### src/rtl/l23_pkg.sv
// Shared types and defaults for the L2/L3 Tx header inserter.
package l23_pkg;

   localparam int unsigned DATA_W_DEF = 64;
   localparam int unsigned CNT_W_DEF  = 16;

   typedef enum logic [1:0] {
      IDLE    = 2'd0,
      HDR     = 2'd1,
      PAYLOAD = 2'd2
   } state_e;

endpackage

### src/rtl/l23_hdr_inserter.sv
// Tx sequencer: emits the management-programmed header words from the header RAM,
// then streams one payload frame from the FWFT packet FIFO.
module l23_hdr_inserter
   import l23_pkg::*;
#(
   parameter int unsigned DATA_W = DATA_W_DEF,
   parameter int unsigned CNT_W  = CNT_W_DEF
) (
   input  logic              clk,
   input  logic              rst,
   input  logic              hdr_en_mgmt,
   input  logic              hdr_last_flag,
   input  logic [DATA_W-1:0] hdr_data,
   output logic              hdr_set_zero,
   output logic              hdr_incr,
   input  logic [DATA_W-1:0] pl_data,
   input  logic              pl_valid,
   input  logic              pl_last,
   output logic              pl_ready,
   output logic [DATA_W-1:0] out_data,
   output logic              out_valid,
   output logic              out_last,
   input  logic              out_ready,
   output logic [CNT_W-1:0]  frame_cnt
);

   state_e             state_q, state_d;
   logic [CNT_W-1:0]   cnt_q, cnt_d;

   // Next-state and handshake decode; the data path is a pure mux with no added latency.
   always_comb begin
      state_d      = state_q;
      cnt_d        = cnt_q;
      out_data     = '0;
      out_valid    = 1'b0;
      out_last     = 1'b0;
      pl_ready     = 1'b0;
      hdr_incr     = 1'b0;
      hdr_set_zero = 1'b0;

      case (state_q)
         IDLE: begin
            hdr_set_zero = 1'b1;
            if (pl_valid) begin
               state_d = hdr_en_mgmt ? HDR : PAYLOAD;
            end
         end
         HDR: begin
            out_data  = hdr_data;
            out_valid = 1'b1;
            hdr_incr  = out_ready;
            if (out_ready && hdr_last_flag) begin
               hdr_set_zero = 1'b1;
               state_d      = PAYLOAD;
            end
         end
         PAYLOAD: begin
            out_data  = pl_data;
            out_valid = pl_valid;
            out_last  = pl_last;
            pl_ready  = out_ready;
            if (pl_valid && out_ready && pl_last) begin
               cnt_d   = cnt_q + CNT_W'(1);
               state_d = IDLE;
            end
         end
         default: begin
            state_d = IDLE;
         end
      endcase
   end

   always_ff @(posedge clk) begin
      if (!rst) begin
         state_q <= IDLE;
         cnt_q   <= '0;
      end else begin
         state_q <= state_d;
         cnt_q   <= cnt_d;
      end
   end

   assign frame_cnt = cnt_q;

endmodule
### config.mk
export PLATFORM = ihp-sg13g2
export DESIGN_NAME = l23_hdr_inserter
export DESIGN_NICKNAME = d
export VERILOG_FILES = /design/src/rtl/l23_pkg.sv /design/src/rtl/l23_hdr_inserter.sv
export SDC_FILE = /design/constraint.sdc
export NUM_CORES = 1
export LEC_CHECK = 0
export BUFFER_PORTS_ARGS = -buffer_cell sg13g2_buf_2
export CORE_MARGIN = 18
export CORE_UTILIZATION = 36
export CTS_CLUSTER_DIAMETER = 50
export DETAILED_ROUTE_END_ITERATION = 6
export HOLD_SLACK_MARGIN = 0.1
export PLACE_DENSITY = 0.82
export REMOVE_ABC_BUFFERS = 1
export SYNTH_ARGS = -nofsm -noshare
export SYNTH_HDL_FRONTEND = slang
export SYNTH_SLANG_ARGS = --single-unit
export TNS_END_PERCENT = 50
### constraint.sdc
create_clock -name clk -period 1.6 [get_ports clk]
set_clock_uncertainty 0.1 [all_clocks]
set_input_delay 0.08 -clock clk [delete_from_list [all_inputs] [get_ports clk]]
set_output_delay 0.08 -clock clk [all_outputs]
set_load 0.05 [all_outputs]
[After elaboration in Yosys (flattened, before gate mapping)]
Cells that the tools add are included.
Word-level totals
  flip-flop bits (word level): 18
  bits in latches: 0
  RAM bits: 0
  ROM bits: 0
  input port bits: 135
  output and inout bits: 85
  word-level logic and storage cells: 26
  memories: 0
Cells by class
  add/sub/neg operators: 1
  multiply operators: 0
  div/mod/pow operators: 0
  $lt $le $gt $ge: 0
  equality and inequality tests: 5
  shift-type cells: 0
  muxes and demuxes: 12
  bitwise operators: 0
  reductions and logical operators: 6
Operator list (number)
  64-bit one-hot mux with 2 select lines: 1
  16-bit by 1-bit adder with 16-bit output, second input constant: 1
  2-bit two-way mux: 4
  2-bit inequality test, second input constant: 3
  2-bit one-hot mux with 3 select lines: 1
  1-bit two-way mux: 4
  1-bit one-hot mux with 2 select lines: 2
  1-bit logical AND: 3
  3-bit AND reduction: 1
  2-bit by 1-bit equality test with 1-bit output, second input constant: 1
  2-bit equality test, second input constant: 1
  2-bit logical NOT: 1
  2-bit AND reduction: 1

[Logic depth before layout (Yosys ltp)]
Gate-level depths: netlist of the first run.
  word-level depth: 4
  gate-level depth with buffers: 6
  depth with buffers taken out: 4

[Least setup slack after synthesis of the first run]
No wires, ideal clock.
  path kind: register -> register
  from: register cnt_q[0] (netlist: frame_cnt[0])
  to: register cnt_q[15] (netlist: frame_cnt[15])
  library setup time: 0.118 ns
  data arrival time: 1.134 ns
  slack: 0.248 ns
  cell stages (with the launch flop): 6
  path buffers: 1
  period minus slack after synthesis: 1.352 ns
  cell sequence: dfrbpq_1 > nand3_1 > or4_1 > buf_4 > or3_1 > mux2_1
Between the ends
  word-level cells in the longest chain between the ends: 1
Ends and longest elaborated chain
  start, declared: line l23_hdr_inserter.sv:28  | logic [CNT_W-1:0] cnt_q, cnt_d;
  start signal, assigned: line l23_hdr_inserter.sv:79  | cnt_q <= cnt_d;
  16-bit by 1-bit adder with 16-bit output: line l23_hdr_inserter.sv:63  | cnt_d = cnt_q + CNT_W'(1);
Every way passes these cells.
A chain may end at the register's enable or synchronous reset.

[Worst setup path after layout of the first run]
  from: input hdr_en_mgmt
  to: register state_q[0]
Between the ends
  word-level cells in the longest chain between the ends: 3
Ends and longest elaborated chain
  start, declared: line l23_hdr_inserter.sv:11  | input logic hdr_en_mgmt,
  2-bit two-way mux: line l23_hdr_inserter.sv:45  | state_d = hdr_en_mgmt ? HDR : PAYLOAD;
  2-bit two-way mux: line l23_hdr_inserter.sv:44  | if (pl_valid) begin
  2-bit one-hot mux with 3 select lines: line l23_hdr_inserter.sv:41  | case (state_q)
  end signal, assigned: line l23_hdr_inserter.sv:78  | state_q <= state_d;
  end, declared: line l23_hdr_inserter.sv:27  | state_e state_q, state_d;
Every way passes these cells. The select of a mux whose other input is x is not followed.

==> results of run 1 <==
synthesized netlist by cell type (all sizes together):
| cell type | instances | area, sq um |
|---|---|---|
| buf | 19 | 154 |
| a21oi | 10 | 90.7 |
| xnor2 | 4 | 58.1 |
| xor2 | 2 | 29.0 |
| o21ai | 10 | 90.7 |
| nand2 | 6 | 43.5 |
| a22oi | 65 | 705 |
| dfrbpq | 18 | 882 |
| inv | 70 | 381 |
| nand3 | 6 | 54.4 |
| or3 | 9 | 118 |
| a21o | 1 | 12.7 |
| nor4 | 1 | 10.9 |
| nor2b | 3 | 27.2 |
| mux2 | 1 | 18.1 |
| or4 | 4 | 58.1 |
| and3 | 1 | 12.7 |
| nor2 | 11 | 79.8 |
| nand3b | 1 | 12.7 |
| and4 | 1 | 14.5 |
| nor3 | 2 | 18.1 |
| tiehi | 1 | 7.26 |
| and2 | 3 | 27.2 |
| nand4 | 4 | 43.5 |
state kept, by name, indices dropped and copies added (netlist names):
signal     count
frame_cnt     16
state_q        2
layer usage:
| layer | wire length, microns | track usage |
|---|---|---|
| Metal5 | 0 | 0 |
| Metal4 | 1120 | 0.0102 |
| Metal2 | 7550 | 0.331 |
| Metal3 | 6170 | 0.174 |
cells in the final DEF, fill, tap and decap left out, drive strengths merged, types with 2 or more instances in the layout:
cell type | netlist | layout
a21oi | 10 | 10
a22oi | 65 | 65
and2 | 3 | 3
buf | 19 | 254
dfrbpq | 18 | 18
dlygate4sd3 | 0 | 6
inv | 70 | 72
nand2 | 6 | 6
nand3 | 6 | 6
nand4 | 4 | 4
nor2 | 11 | 11
nor2b | 3 | 3
nor3 | 2 | 2
o21ai | 10 | 10
or3 | 9 | 9
or4 | 4 | 4
tiehi | 1 | 18
xnor2 | 4 | 4
xor2 | 2 | 2
area by class of cell:
class,instances,area share
Clock buffer,5,0.0136
Clock inverter,2,0.00205
Inverter,70,0.0716
Multi-Input combinational cell,145,0.289
Sequential cell,18,0.166
Tie cell,18,0.0246
Timing Repair Buffer,255,0.433
through the flow:
| stage | setup TNS [ns] | instances | hold slack [ns] |
|---|---|---|---|
| after floorplan | -42.47 | 251 | 0.120 |
| after global placement | 0 | 500 | 0.200 |
| after detailed placement | 0 | 500 | 0.197 |
| after CTS | 0 | 513 | 0.126 |
| after global routing | 0 | 513 | 0.175 |
| final | 0 | 513 | 0.143 |
tightest hold or removal path: stages:
cell and delay, ns:
buf_2 0.07, nand3_1 0.05, o21ai_1 0.06, a22oi_1 0.09
nor2_1 0.04
final timing paths:
check	startpoint	endpoint	depth (start not counted)	slack, ns
setup / recovery	hdr_en_mgmt	state_q[0]$_SDFFE_PN0P_	6	0.07
hold / removal	hdr_last_flag	state_q[1]$_SDFFE_PN0P_	5	0.14
setup reg to reg	state_q[0]$_SDFFE_PN0P_	state_q[0]$_SDFFE_PN0P_	5	0.13
hold reg to reg	frame_cnt[11]$_SDFFE_PN0P_	frame_cnt[11]$_SDFFE_PN0P_	2	0.23
power by group through the flow:
stage / combinational (mW) / clock [mW] / sequential (mW)
6_report: 0.649 / 0.223 / 0.618
5_1_grt: 0.684 / 0.256 / 0.618
3_5_place_dp: 0.630 / 0 / 0.624
4_1_cts: 0.640 / 0.228 / 0.617
3_3_place_gp: 0.618 / 0 / 0.624
2_1_floorplan: 0.362 / 0 / 0.624
repair_timing:
item / in CTS / in global routing
setup endpoints to repair: 0 / 36
hold buffers: 6 / 0
gates resized for setup: 0 / 4
hold endpoints to repair: 6 / 0
kinds of logic (layout without fill, tap and decap cells):
group / Yosys count / count (layout) / share of synthesized area
AND/OR/NAND/NOR: 52 / 52 / 0.177
buffers and inverters: 89 / 332 / 0.181
flip-flops: 18 / 18 / 0.299
other: 1 / 18 / 0.00246
XOR/XNOR: 6 / 6 / 0.0295
AO/OA/AOI/OAI: 86 / 86 / 0.305
multiplexers: 1 / 1 / 0.00615
==> impl_results.md, run 1 <==
* CTS tree: built
* Net Sw Frac at 0.357
* Worst path cell trace: dlygate4sd3_1 -> buf_2 -> o21ai_1 -> dlygate4sd3_1 -> nor4_1 -> dlygate4sd3_1
* PD cells at 280 nW/um^2
* Final cycle utilization of the critical path at 0.953
* Placed inst area at 5130 sq um
* Tapcell count at 0
* Die height at 127 microns
* Sequential share of the synthesized area at 0.299
* CTS Buffer Depth at 2
* Fillers at 423
* Worst-skew pair later-pin latency at 0.19 ns
* Final instance area at 5320 sq um
* Number of global-route vias before repair at 2618
* Slew HR at 0.938
* Syn Area/Cell at 11.7 sq um
* Antenna Cells at 0
* Num Clock Sinks at 18
* Post-layout utilization of the core at 0.678
* Largest net degree at the start of global routing at 9
* Critical path's largest stage delay at 0.40 ns
* WP buf/inv at 4
* Sequential share of power at 0.415
* WL per Instance at 28.9 microns
* Antenna Nets Post-Route at 0
* Slew @ Worst Pin at 0.157 ns
* RSZ-0062 raised after global routing: no
* Slowest library cell on the worst path: dlygate4sd3_1
* First-pass GRT wire length at 20.9 mm
* Max-fanout violation count at 0
* Vias/cell at 5.53
* Clock Pin Slew Worst Setup and Hold Paths at 0.04 ns
* Initial Util at 0.376
* Crit path top cell by count: dlygate4sd3_1
* P&R area growth vs syn at 80.1%
* Cell Area, Synth at 2950 sq um
* Clock network fraction of total power at 0.150
* Worst hold path type: in -> reg
* I/O pins at 220
* Fmax at 655 MHz
* Worst Setup Start Kind: input port
* Cell row count at 23
* CP Capture Type: flip-flop
* Place WS at 0.248 ns
* Comb power frac at 0.435
* Placer Congestion at 0.598
* Post-route setup slack at 0.0744 ns
* Endpoints failing setup at 0
* Max_cap viols at 0
* Clock Tree Root: buf_4
* DR pass1 iterations at 4
* Overflow after GRT at 0
* CTS Buf Count at 5
* Share of cells above drive strength 1 at 0.448
* H-tree lvl count at 2
* CP delay by family, top: buffers and inverters
* Crit-path max FO at 2
* Final slew viol count at 0
* Status: completed
* Yosys cell types at 27
* Critical Path RT at 1.57 ns
* DP Wirelength at 13.3 mm
* Syn. warnings at 1
* DRC Markers at 0
* Nets@finish at 648
* Initial antenna violation count at 0
* Port Buffers at 219
* Post-Syn Instances at 253
* Pint at 0.957 mW
* P_leak at 192 nW
* Synth Register Bits at 18
* Storage element area at 884 sq um
* Drt total wl at 14.8 mm
* Critical Setup Path Class: in -> reg
* Worst vdd ir at 3.39 mV
* Switch Pwr at 0.533 mW
* Fin. Hold Viols at 0
* Period minus WS final at 1.53 ns
* Drt first-iter violations at 188
* Crit path DAT at 1.49 ns
* Core Box Area at 7850 sq um
* Multi-input logic area at 1530 sq um
* DIE AREA at 16000 sq um
* Die Wd at 127 microns
* Total chip power at 1.49 mW
* Post-CTS Setup Repair Bufs at 0
* Global-route usage over all layers at 0.123
* Vias at 2836
No activity file was read; power rests on OpenSTA's default activity.
==> run 2, diff against run 1 <==
- CAP_MARGIN: unset -> 0
- CORE_ASPECT_RATIO: unset -> 1.4
==> impl_results.md, run 2 (synthesis results as in run 1) <==
* Status: completed
* Clock Pin Slew Worst Setup and Hold Paths at 0.04 ns (about the same)
* Max reg flops at 16 (unchanged)
* Worst flop-to-flop path startpoint: state_q[0]$_SDFFE_PN0P_
* Period minus WS final at 1.47 ns (-0.0602 ns)
* CTS Buffer Depth at 2 (unchanged)
* P&R area growth vs syn at 81.4%
* Num Clock Sinks at 18 (unchanged)
* Cells on worst reg2reg path at 5 (unchanged)
* Worst Setup Start Kind: flip-flop
* Core Box Area at 8030 sq um (+2.3%)
* Fin. Hold Viols at 0 (unchanged)
* Post-layout utilization of the core at 0.667 (-0.0108)
* Worst path cell trace: nor2b_2 -> buf_2 -> buf_1 -> a22oi_1 -> inv_1 -> buf_2
* Drt first-iter violations at 252 (+34%)
* I/O pins at 220 (unchanged)
* P_leak at 198 nW (+3.4%)
* Post-route setup slack at 0.135 ns (+0.0602 ns)
* Worst hold path type: in -> reg
* Fmax at 682 MHz (+4.1%)
* Share of cells above drive strength 1 at 0.444 (-0.00433)
* Critical path's largest stage delay at 0.26 ns (-0.14 ns)
* Fillers at 461 (+9.0%)
* Critical Setup Path Class: reg -> out
* Slew @ Worst Pin at 0.162 ns (+0.00501 ns)
* Die height at 143 microns (+13%)
* Overflow after GRT at 0 (unchanged)
* Worst-skew pair later-pin latency at 0.19 ns (about the same)
* Worst reg2reg setup slack at 0.24 ns (+0.11 ns)
* Fin Hold WS at 0.124 ns (-0.0186 ns)
* HP Start: hdr_last_flag
* Antenna Cells at 0 (unchanged)
* Place WS at 0.233 ns (-0.0154 ns)
* Port Buffers at 219 (unchanged)
* CTS Buf Count at 5 (unchanged)
* Nets@finish at 653 (+0.77%)
* Final slew viol count at 0 (unchanged)
* Vias/cell at 5.24 (-5.2%)
* Worst vdd ir at 3.60 mV (+6.4%)
* Crit path top cell by count: buf_2
* RSZ-0062 raised after global routing: no
* Placer Congestion at 0.600 (+0.40%)
* Cell row count at 28 (+22%)
* Number of global-route vias before repair at 2514 (-4.0%)
* Vias at 2715 (-4.3%)
* DRC Markers at 0 (unchanged)
* CP Capture Type: output port
* Slowest library cell on the worst path: dfrbpq_1
* Worst flop-to-flop path endpoint: frame_cnt[15]$_SDFFE_PN0P_
* Initial Util at 0.368 (-0.00851)
* Commonest non-fill, non-tap cell in the layout: buf_2
* DP Wirelength at 13.0 mm (-2.1%)
* Tapcell count at 0 (unchanged)
* Max_cap viols at 0 (unchanged)
* Drt total wl at 14.4 mm (-2.9%)
* Largest net degree at the start of global routing at 9 (unchanged)
* DIE AREA at 16100 sq um (+0.57%)
* Final cycle utilization of the critical path at 0.916 (-0.0377)
* Max-fanout violation count at 0 (unchanged)
* First-pass GRT wire length at 20.2 mm (-3.4%)
* Crit path DAT at 1.29 ns (-0.20 ns)
* Worst hold endpoint: state_q[1]$_SDFFE_PN0P_
* DR pass1 iterations at 4 (unchanged)
* Antenna Nets Post-Route at 0 (unchanged)
* H-tree lvl count at 2 (unchanged)
* Crit-path max FO at 8 (+6)
* Slew HR at 0.936 (-0.00200)
* Worst Hold Depth at 5 (unchanged)
* PD cells at 278 nW/um^2 (-0.95%)
* Endpoints failing setup at 0 (unchanged)
* CP delay by family, top: buffers and inverters
* WL per Instance at 27.8 microns (-3.9%)
* Critical Path RT at 1.42 ns (-0.15 ns)
* WP buf/inv at 4 (unchanged)
* Clock Tree Root: buf_4
* CTS tree: built
* Die Wd at 113 microns (-11%)
* Global-route usage over all layers at 0.118 (-0.00506)
* Initial antenna violation count at 0 (unchanged)
* Commonest non-fill, non-tap cells in the layout: buf_2, inv_1, a22oi_1
[run 2: changes by cell type in the layout (fill, tap and decap cells not counted), sizes merged]
cell	change
buf	+5
[run 2: worst reg2reg max path: cells and delay by family, from the launching register on]
family	cells	stage delay, ns
flip-flops	1	0.24
AND/OR/NAND/NOR	3	0.63
multiplexers	1	0.13
buffers and inverters	1	0.14
[run 2: routing by layer]
layer / global-route usage / routed length, microns / vias up
Metal3: 0.201 / 7620 / 99
Metal5: 0 / 0 / -
Metal2: 0.281 / 6330 / 1224
Metal4: 0 / 446 / 0
Metal1: - / - / 1392
[run 2: timing repair]
item                                   CTS  global route
hold buffers                             6             0
resized for setup                        0             2
endpoints found under the hold margin    7             0
setup endpoints to repair                0            55
setup buffers                            0             4
[run 2: worst max path at each step]
stage	cells after the start	endpoint	slack, ns	startpoint
CTS	6	out_data[17]	0.02	state_q[1]$_SDFFE_PN0P_
global placement	6	out_data[23]	0.28	state_q[0]$_SDFFE_PN0P_
finish	6	out_data[23]	0.13	state_q[0]$_SDFFE_PN0P_
floorplan	4	frame_cnt[0]$_SDFFE_PN0P_	-0.67	state_q[1]$_SDFFE_PN0P_
detailed placement	6	out_data[17]	0.23	state_q[1]$_SDFFE_PN0P_
global route	6	out_data[17]	0.003	state_q[0]$_SDFFE_PN0P_
[run 2: report_power, final]
| part | switching (mW) | internal (mW) | total [mW] |
|---|---|---|---|
| Sequential | 0.00445 | 0.613 | 0.617 |
| Combinational | 0.417 | 0.228 | 0.645 |
| Clock | 0.105 | 0.118 | 0.224 |
| Total | 0.527 | 0.959 | 1.49 |
[run 2: cell type report]
type | count | area [sq um] | area share
Clock inverter | 2 | 10.9 | 0.00203
Sequential cell | 18 | 882 | 0.165
Multi-Input combinational cell | 145 | 1530 | 0.287
Inverter | 70 | 381 | 0.0712
Tie cell | 18 | 131 | 0.0244
Clock buffer | 5 | 72.6 | 0.0136
Timing Repair Buffer | 260 | 2340 | 0.437
[run 2: metrics by stage]
| stage | instance area (sq um) | instances | total power [mW] | TNS, ns |
|---|---|---|---|---|
| after floorplan | 2920 | 251 | 0.986 | -42.47 |
| after global placement | 5140 | 501 | 1.24 | 0 |
| after detailed placement | 5140 | 501 | 1.25 | 0 |
| after CTS | 5320 | 514 | 1.49 | 0 |
| after global routing | 5350 | 518 | 1.55 | 0 |
| final | 5350 | 518 | 1.49 | 0 |
==> run 3, diff against run 2 <==
- ABC_AREA: unset -> 1
- CORE_UTILIZATION: 36 -> 37
==> impl_results.md, run 3 <==
* Nets@finish at 721 (+10%)
* Slew HR at 0.933 (-0.00222)
* DIE AREA at 16400 sq um (+2.1%)
* Vias/cell at 4.84 (-7.7%)
* Clock Pin Slew Worst Setup and Hold Paths at 0.04 ns (about the same)
* DR pass1 iterations at 4 (unchanged)
* Core Box Area at 8180 sq um (+1.9%)
* Fin Hold WS at 0.108 ns (-0.0162 ns)
* Slew @ Worst Pin at 0.167 ns (+0.00556 ns)
* Fmax at 659 MHz (-3.5%)
* Placer Congestion at 0.571 (-4.8%)
* Share of cells above drive strength 1 at 0.403 (-0.0413)
* Initial antenna violation count at 0 (unchanged)
* PD cells at 322 nW/um^2 (+16%)
* First-pass GRT wire length at 19.6 mm (-2.7%)
* Commonest non-fill, non-tap cells in the layout: buf_2, inv_1, nand2_1
* WP buf/inv at 3 (-1)
* Worst Setup Start Kind: input port
* DR WL Metal4 at 412 microns (-7.6%)
* Initial Util at 0.382 (+0.0140)
* Worst-skew pair later-pin latency at 0.19 ns (about the same)
* Drt first-iter violations at 169 (-33%)
* Max_cap viols at 0 (unchanged)
* Largest area contributor in the synthesized netlist: dfrbpq_1
* Syn Area/Cell at 9.85 sq um (-16%)
* Critical Setup Path Class: in -> reg
* Fillers at 452 (-2.0%)
* Sequential share of the synthesized area at 0.282 (-0.0166)
* Largest net degree at the start of global routing at 9 (unchanged)
* Vias at 2835 (+4.4%)
* Die height at 145 microns (+1.1%)
* Worst hold path type: in -> reg
* Slowest library cell on the worst path: dlygate4sd3_1
* Metal3 routed WL at 7.79 mm (+2.2%)
* Fin. Hold Viols at 0 (unchanged)
* WL per Instance at 24.8 microns (-11%)
* Endpoints failing setup at 0 (unchanged)
* Yosys cell types at 20 (-26%)
* CP Capture Type: flip-flop
* WL Metal2 at 6.32 mm (-0.19%)
* Drt total wl at 14.5 mm (+0.85%)
* Port Buffers at 219 (unchanged)
* Number of global-route vias before repair at 2640 (+5.0%)
* Share of the synthesized area in the top cell type at 0.282 (-0.0166)
* Max reg flops at 16 (unchanged)
* Critical Path RT at 1.57 ns (+0.15 ns)
* DP Wirelength at 12.9 mm (-0.63%)
* DRC Markers at 0 (unchanged)
* Worst vdd ir at 4.14 mV (+15%)
* Multi-input logic area at 1690 sq um (+10%)
* Final slew viol count at 0 (unchanged)
* Final cycle utilization of the critical path at 0.949 (+0.0329)
* Overflow after GRT at 0 (unchanged)
* Die Wd at 114 microns (+0.99%)
* Cell row count at 28 (unchanged)
* P&R area growth vs syn at 78.5%
* Total chip power at 1.79 mW (+21%)
* CTS tree: built
* CP delay by family, top: simple AND/OR/NAND/NOR gates
* Ys flop type: dfrbpq_1
* Max-fanout violation count at 0 (unchanged)
* CTS Buffer Depth at 2 (unchanged)
* Cell Area, Synth at 3120 sq um (+5.8%)
* Crit-path max FO at 4 (-4)
* Storage element area at 882 sq um (unchanged)
* Status: completed
* Clock Tree Root: buf_4
* Syn. warnings at 1 (unchanged)
* Antenna Nets Post-Route at 0 (unchanged)
* CTS Buf Count at 5 (unchanged)
* Synth Register Bits at 18 (unchanged)
* Tapcell count at 0 (unchanged)
* Post-Syn Instances at 317 (+25%)
* Crit path DAT at 1.49 ns (+0.20 ns)
* Most frequent cells after synthesis: inv_1, nand2_1, o21ai_1, nor2_1, dfrbpq_1
* Critical path's largest stage delay at 0.38 ns (+0.12 ns)
* Num Clock Sinks at 18 (unchanged)
* P_leak at 197 nW (-0.48%)
* Antenna Cells at 0 (unchanged)
* H-tree lvl count at 2 (unchanged)
* I/O pins at 220 (unchanged)
* Count leader, synth: inv_1
* Commonest non-fill, non-tap cell in the layout: buf_2
* Global-route usage over all layers at 0.109 (-0.00882)
* Period minus WS final at 1.52 ns (+0.0527 ns)
* Synth area leaders: dfrbpq_1, o21ai_1, nand2_1
* Worst path cell trace: dlygate4sd3_1 -> nand3_1 -> nor2_2 -> inv_2 -> nor3_2 -> nand4_1 -> buf_2 -> nor2_2 -> nand3_1 -> nand2_1 -> nand2_1 -> nor2b_1
run 3: changes by cell type after synthesis, sizes merged, moves of 9 or more:
cell and delta:
o21ai +57, a22oi -64, or3 -9, nor2 +12, inv +13, nand2 +68
a21oi -9, nor3 +16
run 3: layout make-up:
type | instances | area share
multi-input combinational | 200 | 0.303
timing repair buffer | 260 | 0.419
tie | 18 | 0.0234
sequential | 18 | 0.158
clock inverter | 2 | 0.00195
clock buffer | 5 | 0.0130
inverter | 83 | 0.0817
run 3: logic make-up after synthesis:
kind of cell	share of synthesized area
AO/OA/AOI/OAI	0.201
buffers and inverters	0.180
flip-flops	0.282
other	0.00232
AND/OR/NAND/NOR	0.334
run 3: timing repair:
action / 4_1_cts / 5_1_grt
resized for setup: 0 / 7
hold endpoints to repair: 6 / 0
hold buffers: 5 / 0
setup endpoints to repair: 0 / 27
setup buffers: 0 / 12
run 3: worst min-delay path: stages:
cell     delay, ns
buf_2         0.06
nand2_1       0.08
a22oi_1       0.10
nor2_1        0.04
run 3: final timing paths:
check	startpoint	to	cells after the start	slack, ns
worst max-delay path	pl_last	frame_cnt[15]$_SDFFE_PN0P_	12	0.08
worst min register to register	frame_cnt[3]$_SDFFE_PN0P_	frame_cnt[3]$_SDFFE_PN0P_	2	0.23
worst min-delay path	out_ready	state_q[0]$_SDFFE_PN0P_	4	0.11
worst max register to register	frame_cnt[0]$_SDFFE_PN0P_	frame_cnt[15]$_SDFFE_PN0P_	11	0.11
run 3: power by group:
group | switching [mW] | internal, mW | total, mW
clock | 0.107 | 0.119 | 0.226
sequential | 0.00403 | 0.617 | 0.621
combinational | 0.660 | 0.286 | 0.946
total | 0.771 | 1.02 | 1.79
run 3: metal layers:
metal | vias up | global-route usage | share of wire
Metal1 | 1494 | - | -
Metal4 | 0 | 0 | 0.028
Metal3 | 78 | 0.199 | 0.54
Metal2 | 1263 | 0.241 | 0.43
Metal5 | - | 0 | 0
run 3: per-stage QoR:
stage	setup WS (ns)	utilization	setup TNS, ns	cell area, sq um	instances
after global placement	0.178	0.650	0	5310	564
after floorplan	-0.578	-	-29.69	3140	319
after global routing	-0.0527	0.681	-0.111	5570	586
after CTS	0.0162	0.670	0	5480	576
after detailed placement	0.105	0.650	0	5310	564
final	0.0820	0.681	0	5570	586
